This run uses the ASAP7 PDK with modified .lib files. The gates' delay, capacitance and power values were changed, so the results differ from those of the original ASAP7. The other PDK files (.lef, .gds, wire RC) are unchanged.

[config.mk]
export PLATFORM = asap7
export DESIGN_NAME = bsg_mem_1rw_sync_mask_write_byte_frontend
export DESIGN_NICKNAME = d
export VERILOG_FILES = /design/src/rtl/bsg_mem_1rw_sync_mask_write_byte_frontend_fifo.sv /design/src/rtl/bsg_mem_1rw_sync_mask_write_byte_frontend.sv
export SDC_FILE = /design/constraint.sdc
export NUM_CORES = 1
export LEC_CHECK = 0
export ABC_AREA = 1
export ABC_CLOCK_PERIOD_IN_PS = 861
export BUFFER_PORTS_ARGS = -buffer_cell BUFx2_ASAP7_75t_R
export CORE_UTILIZATION = 50
export CORNER = TC
export DETAILED_ROUTE_END_ITERATION = 6
export GPL_ROUTABILITY_DRIVEN = 0
export PLACE_DENSITY = 0.79
export SYNTH_ARGS = -nofsm -noshare
export SYNTH_HDL_FRONTEND = slang
export SYNTH_SLANG_ARGS = --single-unit
export TC_NLDM_LIB_FILES = /design/modified/asap7sc7p5t_AO_RVT_TT_nldm_211120.lib /design/modified/asap7sc7p5t_INVBUF_RVT_TT_nldm_220122.lib /design/modified/asap7sc7p5t_OA_RVT_TT_nldm_211120.lib /design/modified/asap7sc7p5t_SIMPLE_RVT_TT_nldm_211120.lib /design/modified/asap7sc7p5t_SEQ_RVT_TT_nldm_220123.lib
[constraint.sdc]
# times in ps, capacitances in fF
create_clock -name clk_i -period 861 [get_ports clk_i]
set_input_delay 86.1 -clock clk_i [delete_from_list [all_inputs] [get_ports clk_i]]
set_output_delay 86.1 -clock clk_i [all_outputs]
set_load 2 [all_outputs]
[src/rtl/bsg_mem_1rw_sync_mask_write_byte_frontend_fifo.sv]
// ----------------------------------------------------------------------------
// bsg_mem_1rw_sync_mask_write_byte_frontend_fifo
//
// Circular buffer that holds read responses that could not be handed to the
// consumer in the cycle they came back from the RAM. Control state (pointers,
// occupancy count) resets asynchronously. The storage array is not reset
// because every entry is written before it can be observed.
//
// Ports:
//   clk_i, reset_i  clock, asynchronous active-high reset
//   enq_v_i         push enq_data_i at the tail this cycle
//   enq_data_i      data to push
//   deq_yumi_i      pop the head this cycle
//   head_data_o     oldest stored entry (don't-care when empty_o=1)
//   empty_o         no entries stored
//   full_o          all els_p entries in use
//   count_o         number of stored entries (used by the parent's credit check)
// ----------------------------------------------------------------------------
module bsg_mem_1rw_sync_mask_write_byte_frontend_fifo #(
    parameter int width_p = 32,
    parameter int els_p   = 2,
    parameter int ptr_w_lp = (els_p > 1) ? $clog2(els_p) : 1,
    parameter int cnt_w_lp = $clog2(els_p + 1)
) (
    input  logic                clk_i,
    input  logic                reset_i,
    input  logic                enq_v_i,
    input  logic [width_p-1:0]  enq_data_i,
    input  logic                deq_yumi_i,
    output logic [width_p-1:0]  head_data_o,
    output logic                empty_o,
    output logic                full_o,
    output logic [cnt_w_lp-1:0] count_o
);

    logic [width_p-1:0]  mem_q [els_p];
    logic [ptr_w_lp-1:0] head_q, head_d;
    logic [ptr_w_lp-1:0] tail_q, tail_d;
    logic [cnt_w_lp-1:0] count_q, count_d;

    // Pointers wrap modulo els_p, which need not be a power of two.
    function automatic logic [ptr_w_lp-1:0] ptr_inc(input logic [ptr_w_lp-1:0] p);
        if (p == ptr_w_lp'(els_p - 1)) begin
            return '0;
        end
        return p + 1'b1;
    endfunction

    assign empty_o     = (count_q == '0);
    assign full_o      = (count_q == cnt_w_lp'(els_p));
    assign count_o     = count_q;
    assign head_data_o = mem_q[head_q];

    always_comb begin
        head_d  = head_q;
        tail_d  = tail_q;
        count_d = count_q;
        if (enq_v_i) begin
            tail_d = ptr_inc(tail_q);
        end
        if (deq_yumi_i) begin
            head_d = ptr_inc(head_q);
        end
        // Simultaneous push and pop leave the occupancy unchanged.
        case ({enq_v_i, deq_yumi_i})
            2'b10:   count_d = count_q + 1'b1;
            2'b01:   count_d = count_q - 1'b1;
            default: count_d = count_q;
        endcase
    end

    always_ff @(posedge clk_i or posedge reset_i) begin
        if (reset_i) begin
            head_q  <= '0;
            tail_q  <= '0;
            count_q <= '0;
        end else begin
            head_q  <= head_d;
            tail_q  <= tail_d;
            count_q <= count_d;
        end
    end

    always_ff @(posedge clk_i) begin
        if (enq_v_i) begin
            mem_q[tail_q] <= enq_data_i;
        end
    end

    always @(posedge clk_i) begin
        if (!reset_i) begin
            assert (!(enq_v_i && full_o));
            assert (!(deq_yumi_i && empty_o));
        end
    end

endmodule

[src/rtl/bsg_mem_1rw_sync_mask_write_byte_frontend.sv]
// ----------------------------------------------------------------------------
// bsg_mem_1rw_sync_mask_write_byte_frontend
//
// Ready/valid front end for a 1-port synchronous byte-masked RAM with
// 1-cycle read latency. Requests are passed straight through to the RAM port
// when accepted; read data returning the next cycle is either handed to the
// consumer directly (bypass) or parked in a small response FIFO. Requests are
// only accepted while there is guaranteed room for the resulting response, so
// read data is never dropped under backpressure.
//
// Ports:
//   clk_i, reset_i               clock, asynchronous active-high reset
//   v_i, w_i, addr_i, data_i,
//   mask_i, ready_o              request channel (ready_and handshake)
//   v_o, data_o, yumi_i          read response channel (valid/yumi)
//   ram_v_o, ram_w_o, ram_addr_o,
//   ram_data_o, ram_mask_o       RAM access port
//   ram_data_i                   RAM read data, valid the cycle after a read
// ----------------------------------------------------------------------------
module bsg_mem_1rw_sync_mask_write_byte_frontend #(
    parameter int els_p         = 16,
    parameter int data_width_p  = 32,
    parameter int fifo_els_p    = 2,
    parameter int addr_width_lp = (els_p > 1) ? $clog2(els_p) : 1,
    parameter int mask_width_lp = data_width_p >> 3
) (
    input  logic                     clk_i,
    input  logic                     reset_i,

    input  logic                     v_i,
    input  logic                     w_i,
    input  logic [addr_width_lp-1:0] addr_i,
    input  logic [data_width_p-1:0]  data_i,
    input  logic [mask_width_lp-1:0] mask_i,
    output logic                     ready_o,

    output logic                     v_o,
    output logic [data_width_p-1:0]  data_o,
    input  logic                     yumi_i,

    output logic                     ram_v_o,
    output logic                     ram_w_o,
    output logic [addr_width_lp-1:0] ram_addr_o,
    output logic [data_width_p-1:0]  ram_data_o,
    output logic [mask_width_lp-1:0] ram_mask_o,
    input  logic [data_width_p-1:0]  ram_data_i
);

    localparam int cnt_w_lp = $clog2(fifo_els_p + 1);

    logic                    rd_pend_q, rd_pend_d;
    logic                    accept;
    logic                    fifo_enq_v;
    logic                    fifo_deq;
    logic [data_width_p-1:0] fifo_head;
    logic                    fifo_empty;
    logic                    fifo_full;
    logic [cnt_w_lp-1:0]     fifo_count;
    logic [cnt_w_lp:0]       occupancy;

    // Credit check: a read in flight already owns a FIFO slot, so count it.
    // Writes are gated as well so the request channel behaves uniformly.
    assign occupancy = {1'b0, fifo_count} + (cnt_w_lp + 1)'(rd_pend_q);
    assign ready_o   = ~reset_i & (occupancy < (cnt_w_lp + 1)'(fifo_els_p));
    assign accept    = v_i & ready_o;

    assign ram_v_o    = accept;
    assign ram_w_o    = w_i;
    assign ram_addr_o = addr_i;
    assign ram_data_o = data_i;
    assign ram_mask_o = mask_i;

    assign rd_pend_d = accept & ~w_i;

    // Response path: with an empty FIFO the returning read data is presented
    // directly; it is only stored if the consumer does not take it at once.
    // Otherwise the FIFO head is older and must go first.
    assign v_o        = rd_pend_q | ~fifo_empty;
    assign data_o     = fifo_empty ? ram_data_i : fifo_head;
    assign fifo_enq_v = rd_pend_q & ~(fifo_empty & yumi_i);
    assign fifo_deq   = yumi_i & ~fifo_empty;

    always_ff @(posedge clk_i or posedge reset_i) begin
        if (reset_i) begin
            rd_pend_q <= 1'b0;
        end else begin
            rd_pend_q <= rd_pend_d;
        end
    end

    bsg_mem_1rw_sync_mask_write_byte_frontend_fifo #(
        .width_p (data_width_p),
        .els_p   (fifo_els_p)
    ) resp_fifo (
        .clk_i       (clk_i),
        .reset_i     (reset_i),
        .enq_v_i     (fifo_enq_v),
        .enq_data_i  (ram_data_i),
        .deq_yumi_i  (fifo_deq),
        .head_data_o (fifo_head),
        .empty_o     (fifo_empty),
        .full_o      (fifo_full),
        .count_o     (fifo_count)
    );

    always @(posedge clk_i) begin
        if (!reset_i) begin
            assert (!(yumi_i && !v_o));
            assert (!(fifo_enq_v && fifo_full && !fifo_deq));
        end
    end

endmodule

[asap7_excerpts/config.mk]
# Excerpt of asap7/config.mk
# The design's config.mk overrides what is set with ?=.
export DONT_USE_CELLS          = *x1p*_ASAP7* *xp*_ASAP7*
export DONT_USE_CELLS          += SDF* ICG*
export IO_PLACER_H             ?= M4
export IO_PLACER_V             ?= M5
export PLACE_DENSITY ?= 0.60
export MIN_ROUTING_LAYER       ?= M2
export MIN_CLK_ROUTING_LAYER   ?= M4
export MAX_ROUTING_LAYER       ?= M7
[asap7_excerpts/tech.lef]
# Excerpt of asap7/lef/asap7_tech_1x_201209.lef
LAYER M2
  TYPE ROUTING ;
  DIRECTION HORIZONTAL ;
  WIDTH 0.018 ;
  PITCH 0.045 0.036 ;
END M2
LAYER M3
  TYPE ROUTING ;
  DIRECTION VERTICAL ;
  PITCH 0.036 ;
  WIDTH 0.018 ;
END M3
LAYER M4
  TYPE ROUTING ;
  DIRECTION HORIZONTAL ;
  PITCH 0.048 ;
  WIDTH 0.024 ;
END M4
LAYER M5
  TYPE ROUTING ;
  DIRECTION VERTICAL ;
  PITCH 0.048 ;
  WIDTH 0.024 ;
END M5
LAYER M6
  TYPE ROUTING ;
  DIRECTION HORIZONTAL ;
  PITCH 0.064 ;
  WIDTH 0.032 ;
END M6
LAYER M7
  TYPE ROUTING ;
  DIRECTION VERTICAL ;
  PITCH 0.064 ;
  WIDTH 0.032 ;
  TYPE ROUTING ;
  DIRECTION VERTICAL ;
END M7
# Excerpt of asap7/lef/asap7sc7p5t_28_R_1x_220121a.lef
SITE asap7sc7p5t
  CLASS CORE ;
  SIZE 0.054 BY 0.270 ;
END asap7sc7p5t
[asap7_excerpts/setRC.tcl]
# Excerpt of asap7/setRC.tcl
# kohm/um and fF/um, for estimates until the routed wires are extracted.
set_layer_rc -layer M2 -resistance 4.62311E-02 -capacitance 1.84542E-01
set_layer_rc -layer M3 -resistance 3.63251E-02 -capacitance 1.53955E-01
set_layer_rc -layer M4 -resistance 2.03083E-02 -capacitance 1.89434E-01
set_layer_rc -layer M5 -resistance 1.93005E-02 -capacitance 1.71593E-01
set_layer_rc -layer M6 -resistance 1.18619E-02 -capacitance 1.76146E-01
set_layer_rc -layer M7 -resistance 1.25311E-02 -capacitance 1.47030E-01
set_wire_rc -signal -resistance 3.23151E-02 -capacitance 1.73323E-01
set_wire_rc -clock -resistance 5.13971E-02 -capacitance 1.44549E-01
[asap7_excerpts/modified/cells.lib]
/* modified .lib (not the original values) */
/* Excerpt of the modified library that the flow read. Cells: for some kinds of gate, the type with
   the most instances after synthesis (run 1). It also covers part of the worst setup path after
   layout (run 1). Some of that path's arcs have their delay table, with only the index points near
   the path's slews and loads. Where several tables fit an arc's edges, the slowest sets its delay;
   tables that set no delay on this path are left out. Further tables are examples, with their first
   few index points only. All files have the units and conditions of the first. Everything else is
   left out. */
/* /design/modified/asap7sc7p5t_INVBUF_RVT_TT_nldm_220122.lib (modified) */
library (asap7sc7p5t_INVBUF_RVT_TT_nldm_211120) {
  delay_model : table_lookup;
  capacitive_load_unit (1,ff);
  leakage_power_unit : "1pW";
  time_unit : "1ps";
  voltage_unit : "1V";
  input_threshold_pct_fall : 50;
  input_threshold_pct_rise : 50;
  nom_voltage : 0.7;
  output_threshold_pct_fall : 50;
  output_threshold_pct_rise : 50;
  slew_lower_threshold_pct_fall : 10;
  slew_lower_threshold_pct_rise : 10;
  slew_upper_threshold_pct_fall : 90;
  slew_upper_threshold_pct_rise : 90;
  lu_table_template (delay_template_7x7_x1) {
    variable_1 : input_net_transition;
    variable_2 : total_output_net_capacitance;
  }
  power_lut_template (power_template_7x7_x1) {
    variable_1 : input_transition_time;
    variable_2 : total_output_net_capacitance;
  }
  cell (BUFx2_ASAP7_75t_R) {
    area : 0.0729;
    leakage_power () {
      value : 184.175;
    }
    pin (Y) {
      direction : output;
      function : "A";
      timing () {
        related_pin : "A";
        timing_sense : positive_unate;
        timing_type : combinational;
        cell_fall (delay_template_7x7_x1) {
          index_1 ("5, 10, 20, 40");
          index_2 ("1.44, 2.88");
          values ( \
            "20.87, 24.315", \
            "22.7744, 26.2439", \
            "26.9328, 30.3056", \
            "34.2066, 37.7664" \
          );
        }
      }
    }
    pin (A) {
      direction : input;
      capacitance : 0.747991;
      rise_capacitance : 0.747991;
      fall_capacitance : 0.747922;
    }
  }
  cell (BUFx3_ASAP7_75t_R) {
    area : 0.08748;
    pin (Y) {
      direction : output;
      function : "A";
      timing () {
        related_pin : "A";
        timing_sense : positive_unate;
        timing_type : combinational;
        cell_rise (delay_template_7x7_x1) {
          index_1 ("20, 40");
          index_2 ("46.08, 92.16");
          values ( \
            "91.1579, 160.029", \
            "97.152, 166.058" \
          );
        }
      }
    }
    pin (A) {
      direction : input;
      capacitance : 0.881426;
      rise_capacitance : 0.881426;
      fall_capacitance : 0.881392;
    }
  }
  cell (INVx1_ASAP7_75t_R) {
    area : 0.04374;
    leakage_power () {
      value : 65.4833;
    }
    pin (Y) {
      direction : output;
      function : "!A";
      timing () {
        related_pin : "A";
        timing_sense : negative_unate;
        timing_type : combinational;
        cell_rise (delay_template_7x7_x1) {
          index_1 ("5, 10, 20");
          index_2 ("0.72, 1.44, 2.88");
          values ( \
            "10.5679, 15.0571, 23.8305", \
            "13.31, 17.7723, 26.4887", \
            "17.7376, 23.361, 32.3818" \
          );
        }
      }
      internal_power () {
        related_pin : "A";
        rise_power (power_template_7x7_x1) {
          index_1 ("5, 10, 20");
          index_2 ("0.72, 1.44");
          values ( \
            "0.096045, 0.098558", \
            "0.0918272, 0.094198", \
            "0.0903483, 0.091847" \
          );
        }
      }
    }
    pin (A) {
      direction : input;
      capacitance : 0.756312;
      rise_capacitance : 0.756312;
      fall_capacitance : 0.755969;
    }
  }
}
/* /design/modified/asap7sc7p5t_OA_RVT_TT_nldm_211120.lib (modified) */
library (asap7sc7p5t_OA_RVT_TT_nldm_211120) {
  lu_table_template (delay_template_7x7_x1) {
    variable_1 : input_net_transition;
    variable_2 : total_output_net_capacitance;
  }
  power_lut_template (power_template_7x7_x1) {
    variable_1 : input_transition_time;
    variable_2 : total_output_net_capacitance;
  }
  cell (OAI21x1_ASAP7_75t_R) {
    area : 0.11664;
    leakage_power () {
      value : 121.874;
    }
    pin (Y) {
      direction : output;
      function : "(!A1 * !A2) + (!B)";
      timing () {
        related_pin : "B";
        timing_sense : negative_unate;
        timing_type : combinational;
        when : "(!A1 * A2)";
        cell_fall (delay_template_7x7_x1) {
          index_1 ("160, 320");
          index_2 ("0.72, 1.44");
          values ( \
            "27.8429, 34.2933", \
            "36.0536, 44.519" \
          );
        }
      }
      internal_power () {
        related_pin : "B";
        when : "(!A1 * A2)";
        rise_power (power_template_7x7_x1) {
          index_1 ("5, 10, 20");
          index_2 ("0.72, 1.44");
          values ( \
            "0.275413, 0.278371", \
            "0.267391, 0.272748", \
            "0.263904, 0.26547" \
          );
        }
      }
    }
    pin (A1) {
      direction : input;
      capacitance : 1.09015;
      rise_capacitance : 1.09015;
      fall_capacitance : 1.07511;
    }
    pin (A2) {
      direction : input;
      capacitance : 0.933447;
      rise_capacitance : 0.933447;
      fall_capacitance : 0.933374;
    }
    pin (B) {
      direction : input;
      capacitance : 1.22568;
      rise_capacitance : 1.22358;
      fall_capacitance : 1.22568;
    }
  }
}
/* /design/modified/asap7sc7p5t_SIMPLE_RVT_TT_nldm_211120.lib (modified) */
library (asap7sc7p5t_SIMPLE_RVT_TT_nldm_211120) {
  lu_table_template (delay_template_7x7_x1) {
    variable_1 : input_net_transition;
    variable_2 : total_output_net_capacitance;
  }
  cell (AND2x2_ASAP7_75t_R) {
    area : 0.08748;
    leakage_power () {
      value : 236.662;
    }
    pin (Y) {
      direction : output;
      function : "(A * B)";
      timing () {
        related_pin : "A";
        timing_sense : positive_unate;
        timing_type : combinational;
        cell_rise (delay_template_7x7_x1) {
          index_1 ("5, 10, 20");
          index_2 ("1.44, 2.88, 5.76");
          values ( \
            "24.3308, 28.8174, 36.6124", \
            "25.8474, 30.3205, 38.1455", \
            "28.738, 33.2034, 41.0084" \
          );
        }
      }
    }
    pin (A) {
      direction : input;
      capacitance : 0.686323;
      rise_capacitance : 0.686323;
      fall_capacitance : 0.667546;
    }
    pin (B) {
      direction : input;
      capacitance : 0.747377;
      rise_capacitance : 0.746955;
      fall_capacitance : 0.747377;
    }
  }
  cell (NAND2x2_ASAP7_75t_R) {
    area : 0.1458;
    leakage_power () {
      value : 164.224;
    }
    pin (Y) {
      direction : output;
      function : "(!A) + (!B)";
      timing () {
        related_pin : "A";
        timing_sense : negative_unate;
        timing_type : combinational;
        cell_rise (delay_template_7x7_x1) {
          index_1 ("40, 80, 160");
          index_2 ("1.44, 2.88, 5.76");
          values ( \
            "27.1237, 32.3628, 41.0702", \
            "36.9958, 44.3921, 56.1233", \
            "51.4845, 61.3495, 77.3044" \
          );
        }
      }
    }
    pin (A) {
      direction : input;
      capacitance : 2.17192;
      rise_capacitance : 2.17192;
      fall_capacitance : 2.08772;
    }
    pin (B) {
      direction : input;
      capacitance : 2.30466;
      rise_capacitance : 2.3031;
      fall_capacitance : 2.30466;
    }
  }
  cell (NOR2x1_ASAP7_75t_R) {
    area : 0.08748;
    leakage_power () {
      value : 102.578;
    }
    pin (Y) {
      direction : output;
      function : "(!A * !B)";
      timing () {
        related_pin : "A";
        timing_sense : negative_unate;
        timing_type : combinational;
        cell_rise (delay_template_7x7_x1) {
          index_1 ("5, 10, 20");
          index_2 ("0.72, 1.44, 2.88");
          values ( \
            "15.3836, 20.0341, 29.1955", \
            "17.8759, 22.563, 31.7721", \
            "21.8329, 27.0485, 36.307" \
          );
        }
      }
    }
    pin (A) {
      direction : input;
      capacitance : 1.08147;
      rise_capacitance : 1.04084;
      fall_capacitance : 1.08147;
    }
    pin (B) {
      direction : input;
      capacitance : 1.09855;
      rise_capacitance : 1.09855;
      fall_capacitance : 1.09589;
    }
  }
  cell (OR2x2_ASAP7_75t_R) {
    area : 0.08748;
    leakage_power () {
      value : 117.145;
    }
    pin (Y) {
      direction : output;
      function : "(A) + (B)";
      timing () {
        related_pin : "A";
        timing_sense : positive_unate;
        timing_type : combinational;
        cell_rise (delay_template_7x7_x1) {
          index_1 ("5, 10");
          index_2 ("1.44, 2.88");
          values ( \
            "21.1198, 24.9709", \
            "23.1336, 27.0028" \
          );
        }
      }
    }
    pin (A) {
      direction : input;
      capacitance : 0.592859;
      rise_capacitance : 0.579686;
      fall_capacitance : 0.592859;
    }
    pin (B) {
      direction : input;
      capacitance : 0.609294;
      rise_capacitance : 0.609294;
      fall_capacitance : 0.607884;
    }
  }
  cell (TIEHIx1_ASAP7_75t_R) {
    area : 0.04374;
    leakage_power () {
      value : 1.04343;
    }
    pin (H) {
      direction : output;
      function : "1";
    }
  }
  cell (XOR2x2_ASAP7_75t_R) {
    area : 0.16038;
    leakage_power () {
      value : 196.222;
    }
    pin (Y) {
      direction : output;
      function : "(A * !B) + (!A * B)";
      timing () {
        related_pin : "A";
        timing_sense : positive_unate;
        timing_type : combinational;
        when : "!B";
        cell_rise (delay_template_7x7_x1) {
          index_1 ("5, 10, 20");
          index_2 ("1.44, 2.88");
          values ( \
            "26.8769, 31.4351", \
            "28.2844, 32.8394", \
            "30.8941, 35.428" \
          );
        }
      }
    }
    pin (A) {
      direction : input;
      capacitance : 1.32601;
      rise_capacitance : 1.20837;
      fall_capacitance : 1.32601;
    }
    pin (B) {
      direction : input;
      capacitance : 1.39972;
      rise_capacitance : 1.39972;
      fall_capacitance : 1.38865;
    }
  }
}
/* /design/modified/asap7sc7p5t_SEQ_RVT_TT_nldm_220123.lib (modified) */
library (asap7sc7p5t_SEQ_RVT_TT_nldm_220123) {
  lu_table_template (delay_template_7x7) {
    variable_1 : input_net_transition;
    variable_2 : total_output_net_capacitance;
  }
  power_lut_template (passive_power_template_7x1) {
    variable_1 : input_transition_time;
  }
  cell (DFFASRHQNx1_ASAP7_75t_R) {
    area : 0.37908;
    pin (QN) {
      direction : output;
      function : "IQN";
      timing () {
        related_pin : "CLK";
        timing_sense : non_unate;
        timing_type : rising_edge;
        cell_fall (delay_template_7x7) {
          index_1 ("20, 40");
          index_2 ("5.76, 11.52");
          values ( \
            "101.17, 126.684", \
            "107.863, 133.394" \
          );
        }
      }
    }
    pin (CLK) {
      direction : input;
      capacitance : 0.472157;
      rise_capacitance : 0.472157;
      fall_capacitance : 0.470318;
    }
    pin (D) {
      direction : input;
      capacitance : 0.572913;
      rise_capacitance : 0.572913;
      fall_capacitance : 0.56993;
    }
    pin (RESETN) {
      direction : input;
      capacitance : 0.754586;
      rise_capacitance : 0.754586;
      fall_capacitance : 0.75207;
    }
    pin (SETN) {
      direction : input;
      capacitance : 1.10104;
      rise_capacitance : 1.09878;
      fall_capacitance : 1.10104;
    }
    ff (IQN,IQNN) {
      clear : "!SETN";
      clocked_on : "CLK";
      next_state : "!D";
      preset : "!RESETN";
    }
  }
  cell (DFFHQNx1_ASAP7_75t_R) {
    area : 0.2916;
    leakage_power () {
      value : 300.955;
    }
    pin (QN) {
      direction : output;
      function : "IQN";
    }
    pin (CLK) {
      direction : input;
      capacitance : 0.484231;
      rise_capacitance : 0.483956;
      fall_capacitance : 0.484231;
      internal_power () {
        when : "(!D * !QN)";
        fall_power (passive_power_template_7x1) {
          index_1 ("5, 10, 20");
          values ( \
            "0.453331, 0.45062, 0.44596" \
          );
        }
      }
    }
    pin (D) {
      direction : input;
      capacitance : 0.569998;
      rise_capacitance : 0.569998;
      fall_capacitance : 0.56682;
    }
    ff (IQN,IQNN) {
      clocked_on : "CLK";
      next_state : "!D";
    }
  }
}
Results with the modified .lib:
# Yosys cells after proc, flatten, opt, wreduce, memory -nomap -nowiden

Memory sizes are Yosys's and may differ from the RTL's.
Cells that the tools add are included.

Bits in registers: 5
Bits in writable memories: 64
Input bits: 77
Output and inout bits: 76
Memories: 1

Memory list:

| name            | depth | width | read ports | clocked after memory_dff | wr ports | RTL line                                             | source |
|---|---|---|---|---|---|---|---|
| resp_fifo.mem_q | 2     | 32    | 1          | 0                        | 1        | bsg_mem_1rw_sync_mask_write_byte_frontend_fifo.sv:36 | `logic [width_p-1:0] mem_q [els_p];` |

$add $sub $neg: 5
$lt $le $gt $ge: 1
Eq/ne operators: 2
Muxes and demuxes: 12
Bitwise logic cells: 11
Reductions and logical operators: 2

Operator list:

| kind                                                                          | count |
|---|---|
| 32-bit 2-to-1 mux                                                             | 1 |
| 1-bit 2-to-1 mux                                                              | 10 |
| 1-bit bitwise AND                                                             | 6 |
| 1-bit NOT                                                                     | 4 |
| 2-bit one-hot mux with 2 select lines                                         | 1 |
| 2-bit by 1-bit adder with 3-bit output                                        | 1 |
| 3-bit by 2-bit less-than comparator with 1-bit output (second input constant) | 1 |
| 1-bit adder (second input constant)                                           | 2 |
| 2-bit by 1-bit adder with 2-bit output (second input constant)                | 1 |
| 2-bit by 1-bit == test with 1-bit output (second input constant)              | 1 |
| 2-bit == test (second input constant)                                         | 1 |
| 2-bit zero test                                                               | 1 |
| 2-bit nonzero test                                                            | 1 |
| 2-bit by 1-bit subtractor with 2-bit output (second input constant)           | 1 |
| 1-bit OR                                                                      | 1 |

# Longest topological paths before layout

Gate-level depths: netlist (run 1).

Word-level depth: 6
Depth in mapped cells: 6
Gate-level depth less buffers: 4

# Modules after synthesis

Synthesis (run 1) repeated with hierarchy kept, for this count alone.

Cell total of the unflattened synthesis: 463
Area total of the unflattened synthesis: 55.054 µm²

Modules (own cells, without submodules):

| module                                         | instances | cells an instance | area each (µm²) | seq. area each (µm²) |
|---|---|---|---|---|
| bsg_mem_1rw_sync_mask_write_byte_frontend_fifo | 1         | 337               | 43.725          | 20.179 |
| bsg_mem_1rw_sync_mask_write_byte_frontend      | 1         | 126               | 11.329          | 0.379 |

# Least setup slack after synthesis (run 1)

OpenSTA, ideal clock, no wires.

Kind: reg-to-output
Start: reg resp_fifo.count_q[1] (netlist: resp_fifo.count_o[1])
End: out data_o[23]
Data arrival time: 266.7 ps
Data required time: 774.9 ps
Slack: 508.2 ps
Cell stages (with the launch flop): 6
Buffers on the path: 2
Cell sequence: DFFASRHQNx1 -> NAND2x2 -> BUFx3 -> BUFx3 -> OAI21x1 -> OA22x2

Cells in the longest elaborated chain, start to end: 2

Ends and longest elaborated chain:

| what                   | RTL line                                             | source |
|---|---|---|
| start, declared        | bsg_mem_1rw_sync_mask_write_byte_frontend_fifo.sv:39 | `logic [cnt_w_lp-1:0] count_q, count_d;` |
| start signal, assigned | bsg_mem_1rw_sync_mask_write_byte_frontend_fifo.sv:80 | `count_q <= count_d;` |
| 2-bit zero test        | bsg_mem_1rw_sync_mask_write_byte_frontend_fifo.sv:49 | `assign empty_o = (count_q == '0);` |
| 32-bit 2-to-1 mux      | bsg_mem_1rw_sync_mask_write_byte_frontend.sv:79      | `assign data_o = fifo_empty ? ram_data_i : fifo_head;` |
| end, declared          | bsg_mem_1rw_sync_mask_write_byte_frontend.sv:38      | `output logic [data_width_p-1:0] data_o,` |

Every way passes these cells.

# Final worst setup path (run 1)

Start: reg resp_fifo.count_q[1] (netlist: resp_fifo.count_o[1])
End: out data_o[18]

The elaborated chain is that of the path after synthesis.

# Cells and area after synthesis (run 1), for the excerpt's cell types

Instances and area:

| library cell                 | count | area of all instances (µm²) |
|---|---|---|
| OAI21x1                      | 166   | 19.362 |
| INVx1                        | 102   | 4.461 |
| DFFHQNx1                     | 64    | 18.662 |
| BUFx2                        | 58    | 4.228 |
| AND2x2                       | 33    | 2.887 |
| DFFASRHQNx1                  | 5     | 1.895 |
| XOR2x2                       | 3     | 0.481 |
| NOR2x1                       | 3     | 0.262 |
| OR2x2                        | 3     | 0.262 |
| BUFx3                        | 2     | 0.175 |
| NAND2x2                      | 1     | 0.146 |
| TIEHIx1                      | 1     | 0.044 |
| types not in the excerpt (8) | 55    | 8.092 |
| all cells                    | 496   | 60.959 |

# Slew, load and delay along the final worst setup path (run 1)

Loads are pin plus wire capacitance. Wire resistance can move a delay away from a plain table lookup.

Kind: reg-to-output
Clock arrival at the launching flip-flop: 76.5 ps

Arc by arc:

| library cell | arc       | transitions  | input wire delay (ps) | slew at the input (ps) | fanout | output load (fF) | cell delay (ps) |
|---|---|---|---|---|---|---|---|
| DFFASRHQNx1  | CLK to QN | rise to fall | 0.0                   | 26.4                   | 5      | 6.92             | 108.2 |
| NAND2x2      | A to Y    | fall to rise | 0.6                   | 77.7                   | 2      | 1.94             | 38.9 |
| BUFx3        | A to Y    | rise to rise | 0.1                   | 38.8                   | 64     | 65.17            | 120.1 |
| OAI21x1      | B to Y    | rise to fall | 13.5                  | 240.4                  | 1      | 0.68             | 31.6 |
| OA22x2       | A1 to Y   | fall to fall | 0.1                   | 40.7                   | 1      | 1.06             | 33.6 |
| BUFx2        | A to Y    | fall to fall | 0.1                   | 16.6                   | 1      | 2.15             | 27.1 |

Data arrival time: 450.7 ps
Data required time: 774.9 ps
Slack: 324.2 ps

Results with the modified .lib:
==> results.md, run 1 <==
* CTS tree: built
* Hold Fails Final Rpt at 0
* Placed insts at 580
* Fin crit period at 537 ps
* Ys flop type: DFFHQNx1
* Layout Cells excl Fill at 595
* Post-synthesis sequential area ratio at 0.337
* Count leader, synth: OAI21x1
* Register area at 20.6 um^2
* Netlist cell types at 20
* Relative max-transition margin at 0.249
* Cts repair resizes at 0
* Layout net count at 588
* Post-synth top cells: OAI21x1 (166), INVx1 (102), DFFHQNx1 (64)
* Total iterations of the first detailed-routing run at 4
* # rows at 40
* Share of layout cells above drive strength 1 at 0.322
* Max Root-Sink Buffers at 2
* Max-Cap Viols at 0
* Number of port buffers at 72
* Post-Syn Instances at 496
* Total number of vias at 3944
* P_leak at 0.0542 uW
* Hpwl dp at 696 um
* Area of the multi-input gates at 28.4 um^2
* Synthesized area at 61.0 um^2
* Crit Path Category: reg -> out
* Startpoint types: register
* Fin crit share at 0.623
* TritonCTS Buffers at 9
* CP arrival at 451 ps
* Slowest-stage cell, CP: BUFx3
* Synth area leaders: OAI21x1 (32%), DFFHQNx1 (31%), OA22x2 (7.7%), INVx1 (7.3%), BUFx2 (6.9%)
* ANT nets after route at 0
* Final Util at 0.534
* Status: complete, no violations
* Min-Delay Path Class: in -> async
* Largest net degree at the start of global routing at 65
* Worst VDD drop at 3.16 mV
* Die ar. at 170 um^2
* Avg Cell Area, Syn at 0.123 um^2
* Post-synth top area share at 0.318
* Setup TNS at 0 ps
* Critical path cell sequence: NAND2x2, BUFx3, OAI21x1, OA22x2, BUFx2
* Global-route usage over all layers at 0.0776
* Critical path's top delay family: buffers and inverters
* Core area at 118 um^2
* Fin. max-slew vios at 0
* CP endpoint kind: primary output
* Clk sinks at 69
* CP max stage delay at 120 ps
* Area leader, netlist: OAI21x1
* Horiz. Die Dim at 13.0 um
* Warnings from Yosys at 1
* Setup violators final at 0
* Starting density of the core at 0.515
* WHS at 23.4 ps
* Fill count at 635
* Number of global-route vias before repair at 3931
* DIE HEIGHT at 13.0 um
* #FFs+latches synth at 69
* WL final at 1030 um
* Inserted Diodes at 0
* FMAX at 1860 MHz
* Peak fanout along the critical path at 64
* Post-DR wirelength/cell at 1.73 um
* Unrepaired setup endpoints after global routing: no
* # H-tree levels at 3
* Clock skew at 5.60 ps
* PD cells at 8560 nW/um^2
* Root Driver: BUFx4
* Io pins at 153
* Worst Path Buf+Inv at 2
* Tightest Pin Transition at 240 ps
* First-pass GRT wire length at 1700 um
* Via/cell ratio at 6.63
* Post-CTS Setup Bufs at 0
* Clk Latency, worst-skew pair at 77 ps
* Drt drc at 0
* Synth async-reset ratio at 0.0725
* Critical path data required time at 775 ps
* Area growth syn-to-layout at 3.73%
* CTS Hold Bufs at 0
* Clock slew at reported path FFs at 26 ps
* Total gr overflow at 0
* Starting DRT DRC Count at 101
-- area by class of cell --
class / instances / share of cell area
Sequential cell: 69 / 0.325
Timing Repair Buffer: 77 / 0.0899
Inverter: 104 / 0.0726
Tap cell: 80 / 0.0369
Clock inverter: 2 / 0.00184
Tie cell: 5 / 0.00346
Clock buffer: 13 / 0.0205
Multi-Input combinational cell: 245 / 0.450
-- metrics by stage --
stage	power [uW]	worst slack, ps	instance area (um^2)
global placement	490	421	61.8
detailed placement	495	417	61.8
finish	541	324	63.2
floorplan	444	508	61.1
CTS	546	327	63.2
global route	568	306	63.2
-- registers in the layout (all words and copies together) (netlist names) --
register           flops
resp_fifo.count_o      2
rd_pend_q              1
resp_fifo.mem_q       64
resp_fifo.head_q       1
resp_fifo.tail_q       1
-- report_power, final --
part	total [uW]	switching (uW)	internal, uW
sequential	168	27.9	140
combinational	321	204	117
clock	52.5	33.8	18.7
total	541	266	276
-- layer usage --
layer / part of all wire / up-vias / track usage / wire, um
M7: 0 / - / 0 / 0
M6: 0.0039 / 0 / 0.00414 / 4
M5: 0.059 / 18 / 0.0411 / 61
M4: 0.080 / 105 / 0.0240 / 82
M3: 0.48 / 179 / 0.154 / 498
M2: 0.37 / 2075 / 0.160 / 379
M1: - / 1567 / - / -
-- cell families after synthesis --
kind of cell	Yosys count	share of synthesized area
other	1	0.000718
and+or+nand+nor	44	0.0643
DFF	69	0.337
AOI/OAI and AO/OA	198	0.394
buffers and inverters	181	0.196
xor gates and xnor gates	3	0.00789
-- worst paths after layout --
path / start / slack [ps] / endpoint / depth (start not counted)
setup / recovery: resp_fifo.count_o[1] / 324 / data_o[18] / 5
hold / removal: reset_i / 23 / rd_pend_q / 2
setup reg to reg: rd_pend_q / 442 / resp_fifo.tail_q / 4
hold reg to reg: resp_fifo.mem_q[0][18] / 79 / resp_fifo.mem_q[0][18] / 3
max in group asynchronous: reset_i / 809 / resp_fifo.head_q / 2
min in group clk_i: w_i / 36 / rd_pend_q / 3
-- cell usage in the layout, fill, tap and decap left out, types with 5 or more instances in the layout --
cell           n
DFFASRHQNx1    5
OA22x2        32
OAI21x1      166
BUFx4          9
DFFHQNx1      64
TIEHIx1        5
AND2x2        33
BUFx2         74
BUFx3          5
INVx1        102
Note: power is estimated with default switching activity, not from simulation.
==> run 2: changes to the inputs <==
- ABC_CLOCK_PERIOD_IN_PS: 861 -> 440
- CORE_UTILIZATION: 50 -> 48
- clock period: 861 -> 440 ps (I/O delays scaled with it)
Results with the modified .lib:
==> run 2 against run 1 <==
Global-route usage decreased by 0.25 points. Non-clock buffer count increased by 30. Worst hold slack got worse by 22 ps. Wire length increased by 1.5%. Critical path depth unchanged. Critical endpoint is now data_o[19]. Sequential power increased by 95%. Die area increased by 3.5%. Design area increased by 3.8%. Clock power increased by 88%. Clock skew decreased by 1.3 ps. Core utilization decreased by 0.64 points. Final cell count increased by 5.2%.
==> results.md, run 2 (synthesized netlist as in run 1, its figures left out) <==
* Setup violators final at 0 (unchanged)
* Startpoint types: register
* Total gr overflow at 0 (unchanged)
* Sw Pwr at 520 uW (+96%)
* Crit Path Category: reg -> out
* Commonest non-fill, non-tap cell in the layout: OAI21x1
* Final Util at 0.528 (-0.00644)
* Starting density of the core at 0.490 (-0.0246)
* Fin crit share at 0.977
* Clock slew at reported path FFs at 24 ps (-2 ps)
* Worst r2r path cells at 4 (unchanged)
* Internal Power at 535 uW (+94%)
* Setup TNS at 0 ps (unchanged)
* P_leak at 0.0576 uW (+6.4%)
* Fill count at 625 (-1.6%)
* Most frequent cells in the layout: OAI21x1 (166), INVx1 (102), BUFx2 (99), DFFHQNx1 (64), AND2x2 (33)
* Number of port buffers at 72 (unchanged)
* # rows at 41 (+2.5%)
* Die ar. at 176 um^2 (+3.5%)
* Largest net degree at the start of global routing at 65 (unchanged)
* Core area at 124 um^2 (+5.0%)
* Seq pwr share at 0.310 (about the same)
* WL final at 1040 um (+1.5%)
* Hold Path Stages at 3
* Reg2reg setup slack at 91 ps (-351 ps)
* Max reg flops at 64 (unchanged)
* WL M2 at 374 um (-1.3%)
* Crit. Startpoint: resp_fifo.count_o[0]
* Root Driver: BUFx4
* Horiz. Die Dim at 13.3 um (+1.7%)
* Area growth syn-to-layout at 7.63%
* Power after layout at 1060 uW (+95%)
* Peak fanout along the critical path at 64 (unchanged)
* Clk network pwr share at 0.094 (-0.003)
* Fin. max-slew vios at 0 (unchanged)
* Max-Cap Viols at 0 (unchanged)
* Relative max-transition margin at 0.358 (+0.109)
* WHS at 1.04 ps (-22.4 ps)
* Unrepaired setup endpoints after global routing: no
* Number of global-route vias before repair at 4001 (+1.8%)
* Io pins at 153 (unchanged)
* Via/cell ratio at 6.58 (-0.76%)
* M3 WL at 531 um (+6.6%)
* Largest Register: resp_fifo.mem_q
* Post-DR wirelength/cell at 1.66 um (-3.6%)
* Critical path data required time at 396 ps (-379 ps)
* Total iterations of the first detailed-routing run at 3 (-1)
* Hold Fails Final Rpt at 0 (unchanged)
* ANT nets after route at 0 (unchanged)
* Setup crit end: data_o[19]
* Max Root-Sink Buffers at 2 (unchanged)
* Logic pwr share at 0.596 (+0.002)
* Layout net count at 618 (+5.1%)
* # H-tree levels at 3 (unchanged)
* First-pass GRT wire length at 1750 um (+2.9%)
* Share of layout cells above drive strength 1 at 0.358 (+0.0361)
* PD cells at 16100 nW/um^2 (+88%)
* CP arrival at 386 ps (-65 ps)
* R2R Path Start: rd_pend_q
* Clk sinks at 69 (unchanged)
* Hpwl dp at 702 um (+0.95%)
* Switching share of power at 0.493 (+0.00235)
* Starting DRT DRC Count at 68 (-33%)
* Tightest Pin Transition at 205 ps (-35.0 ps)
* Fin crit period at 430 ps
* Min-Delay Path Class: in -> reg
* Clk Latency, worst-skew pair at 75 ps (-2 ps)
* Inserted Diodes at 0 (unchanged)
* Clock skew at 4.30 ps (-1.31 ps)
* Drt drc at 0 (unchanged)
* Global-route usage over all layers at 0.0751 (-0.00249)
* TritonCTS Buffers at 9 (unchanged)
* CTS tree: built
* Status: complete, no violations
* Worst VDD drop at 5.46 mV (+73%)
* Worst reg2reg endpoint: resp_fifo.mem_q[1][19]
* DIE HEIGHT at 13.3 um (+1.7%)
* Total number of vias at 4118 (+4.4%)
* CP endpoint kind: primary output
* M4 WL at 69 um (-16%)
* FMAX at 2330 MHz
[run 2: cell types whose count changed in the layout (fill, tap and decap cells not counted)]
cell    change
BUFx8       +1
BUFx6f      +1
BUFx3       +2
BUFx2      +25
[run 2: final cells by class]
cell class                 instances  area, um^2  area share
sequential                        69        20.6       0.313
tie                                5       0.219     0.00333
multi-input combinational        245        28.4       0.433
clock inverter                     2       0.117     0.00178
timing repair buffer             107        8.08       0.123
inverter                         104        4.59      0.0700
tap                               82        2.39      0.0364
clock buffer                      12        1.22      0.0187
[run 2: worst min path at each step]
stage / start / to / slack (ps)
floorplan: reset_i / rd_pend_q / 36
global placement: reset_i / rd_pend_q / 66
detailed placement: reset_i / resp_fifo.count_o[1] / 70
CTS: ram_data_i[28] / resp_fifo.mem_q[1][28] / 0.01
global route: ram_data_i[1] / resp_fifo.mem_q[0][1] / 0.4
finish: ram_data_i[17] / resp_fifo.mem_q[1][17] / 1
[run 2: timing repair]
item / CTS / global route
hold buffers: 21 / 5
setup buffers: 0 / 2
hold endpoints to repair: 37 / 9
gates resized for setup: 0 / 1
setup endpoints to repair: 0 / 32
[run 2: worst max-delay path, stage by stage, from the launching register on]
cell         delay [ps]
DFFASRHQNx1         104
NAND2x2              34
BUFx8                66
OAI21x1              25
OA22x2               30
BUFx2                26
[run 2: metal layers]
metal	track usage	part of all wire
M6	0.00565	0.0038
M4	0.0220	0.066
M7	0	0
M3	0.154	0.51
M5	0.0378	0.060
M2	0.150	0.36
[run 2: through the flow]
step	instances	setup slack, ps	instance area, um^2
floorplan	500	129	61.1
global placement	584	93.8	62.2
detailed placement	584	89.2	62.2
CTS	619	2.65	65.0
global route	626	2.35	65.6
finish	626	10.1	65.6
[run 2: power groups by stage]
stage	Clock, uW	Sequential (uW)	Combinational, uW
after CTS	101	328	635
after detailed placement	0	336	631
final	98.9	327	630
after floorplan	0	330	539
after global routing	107	332	669
after global placement	0	334	621
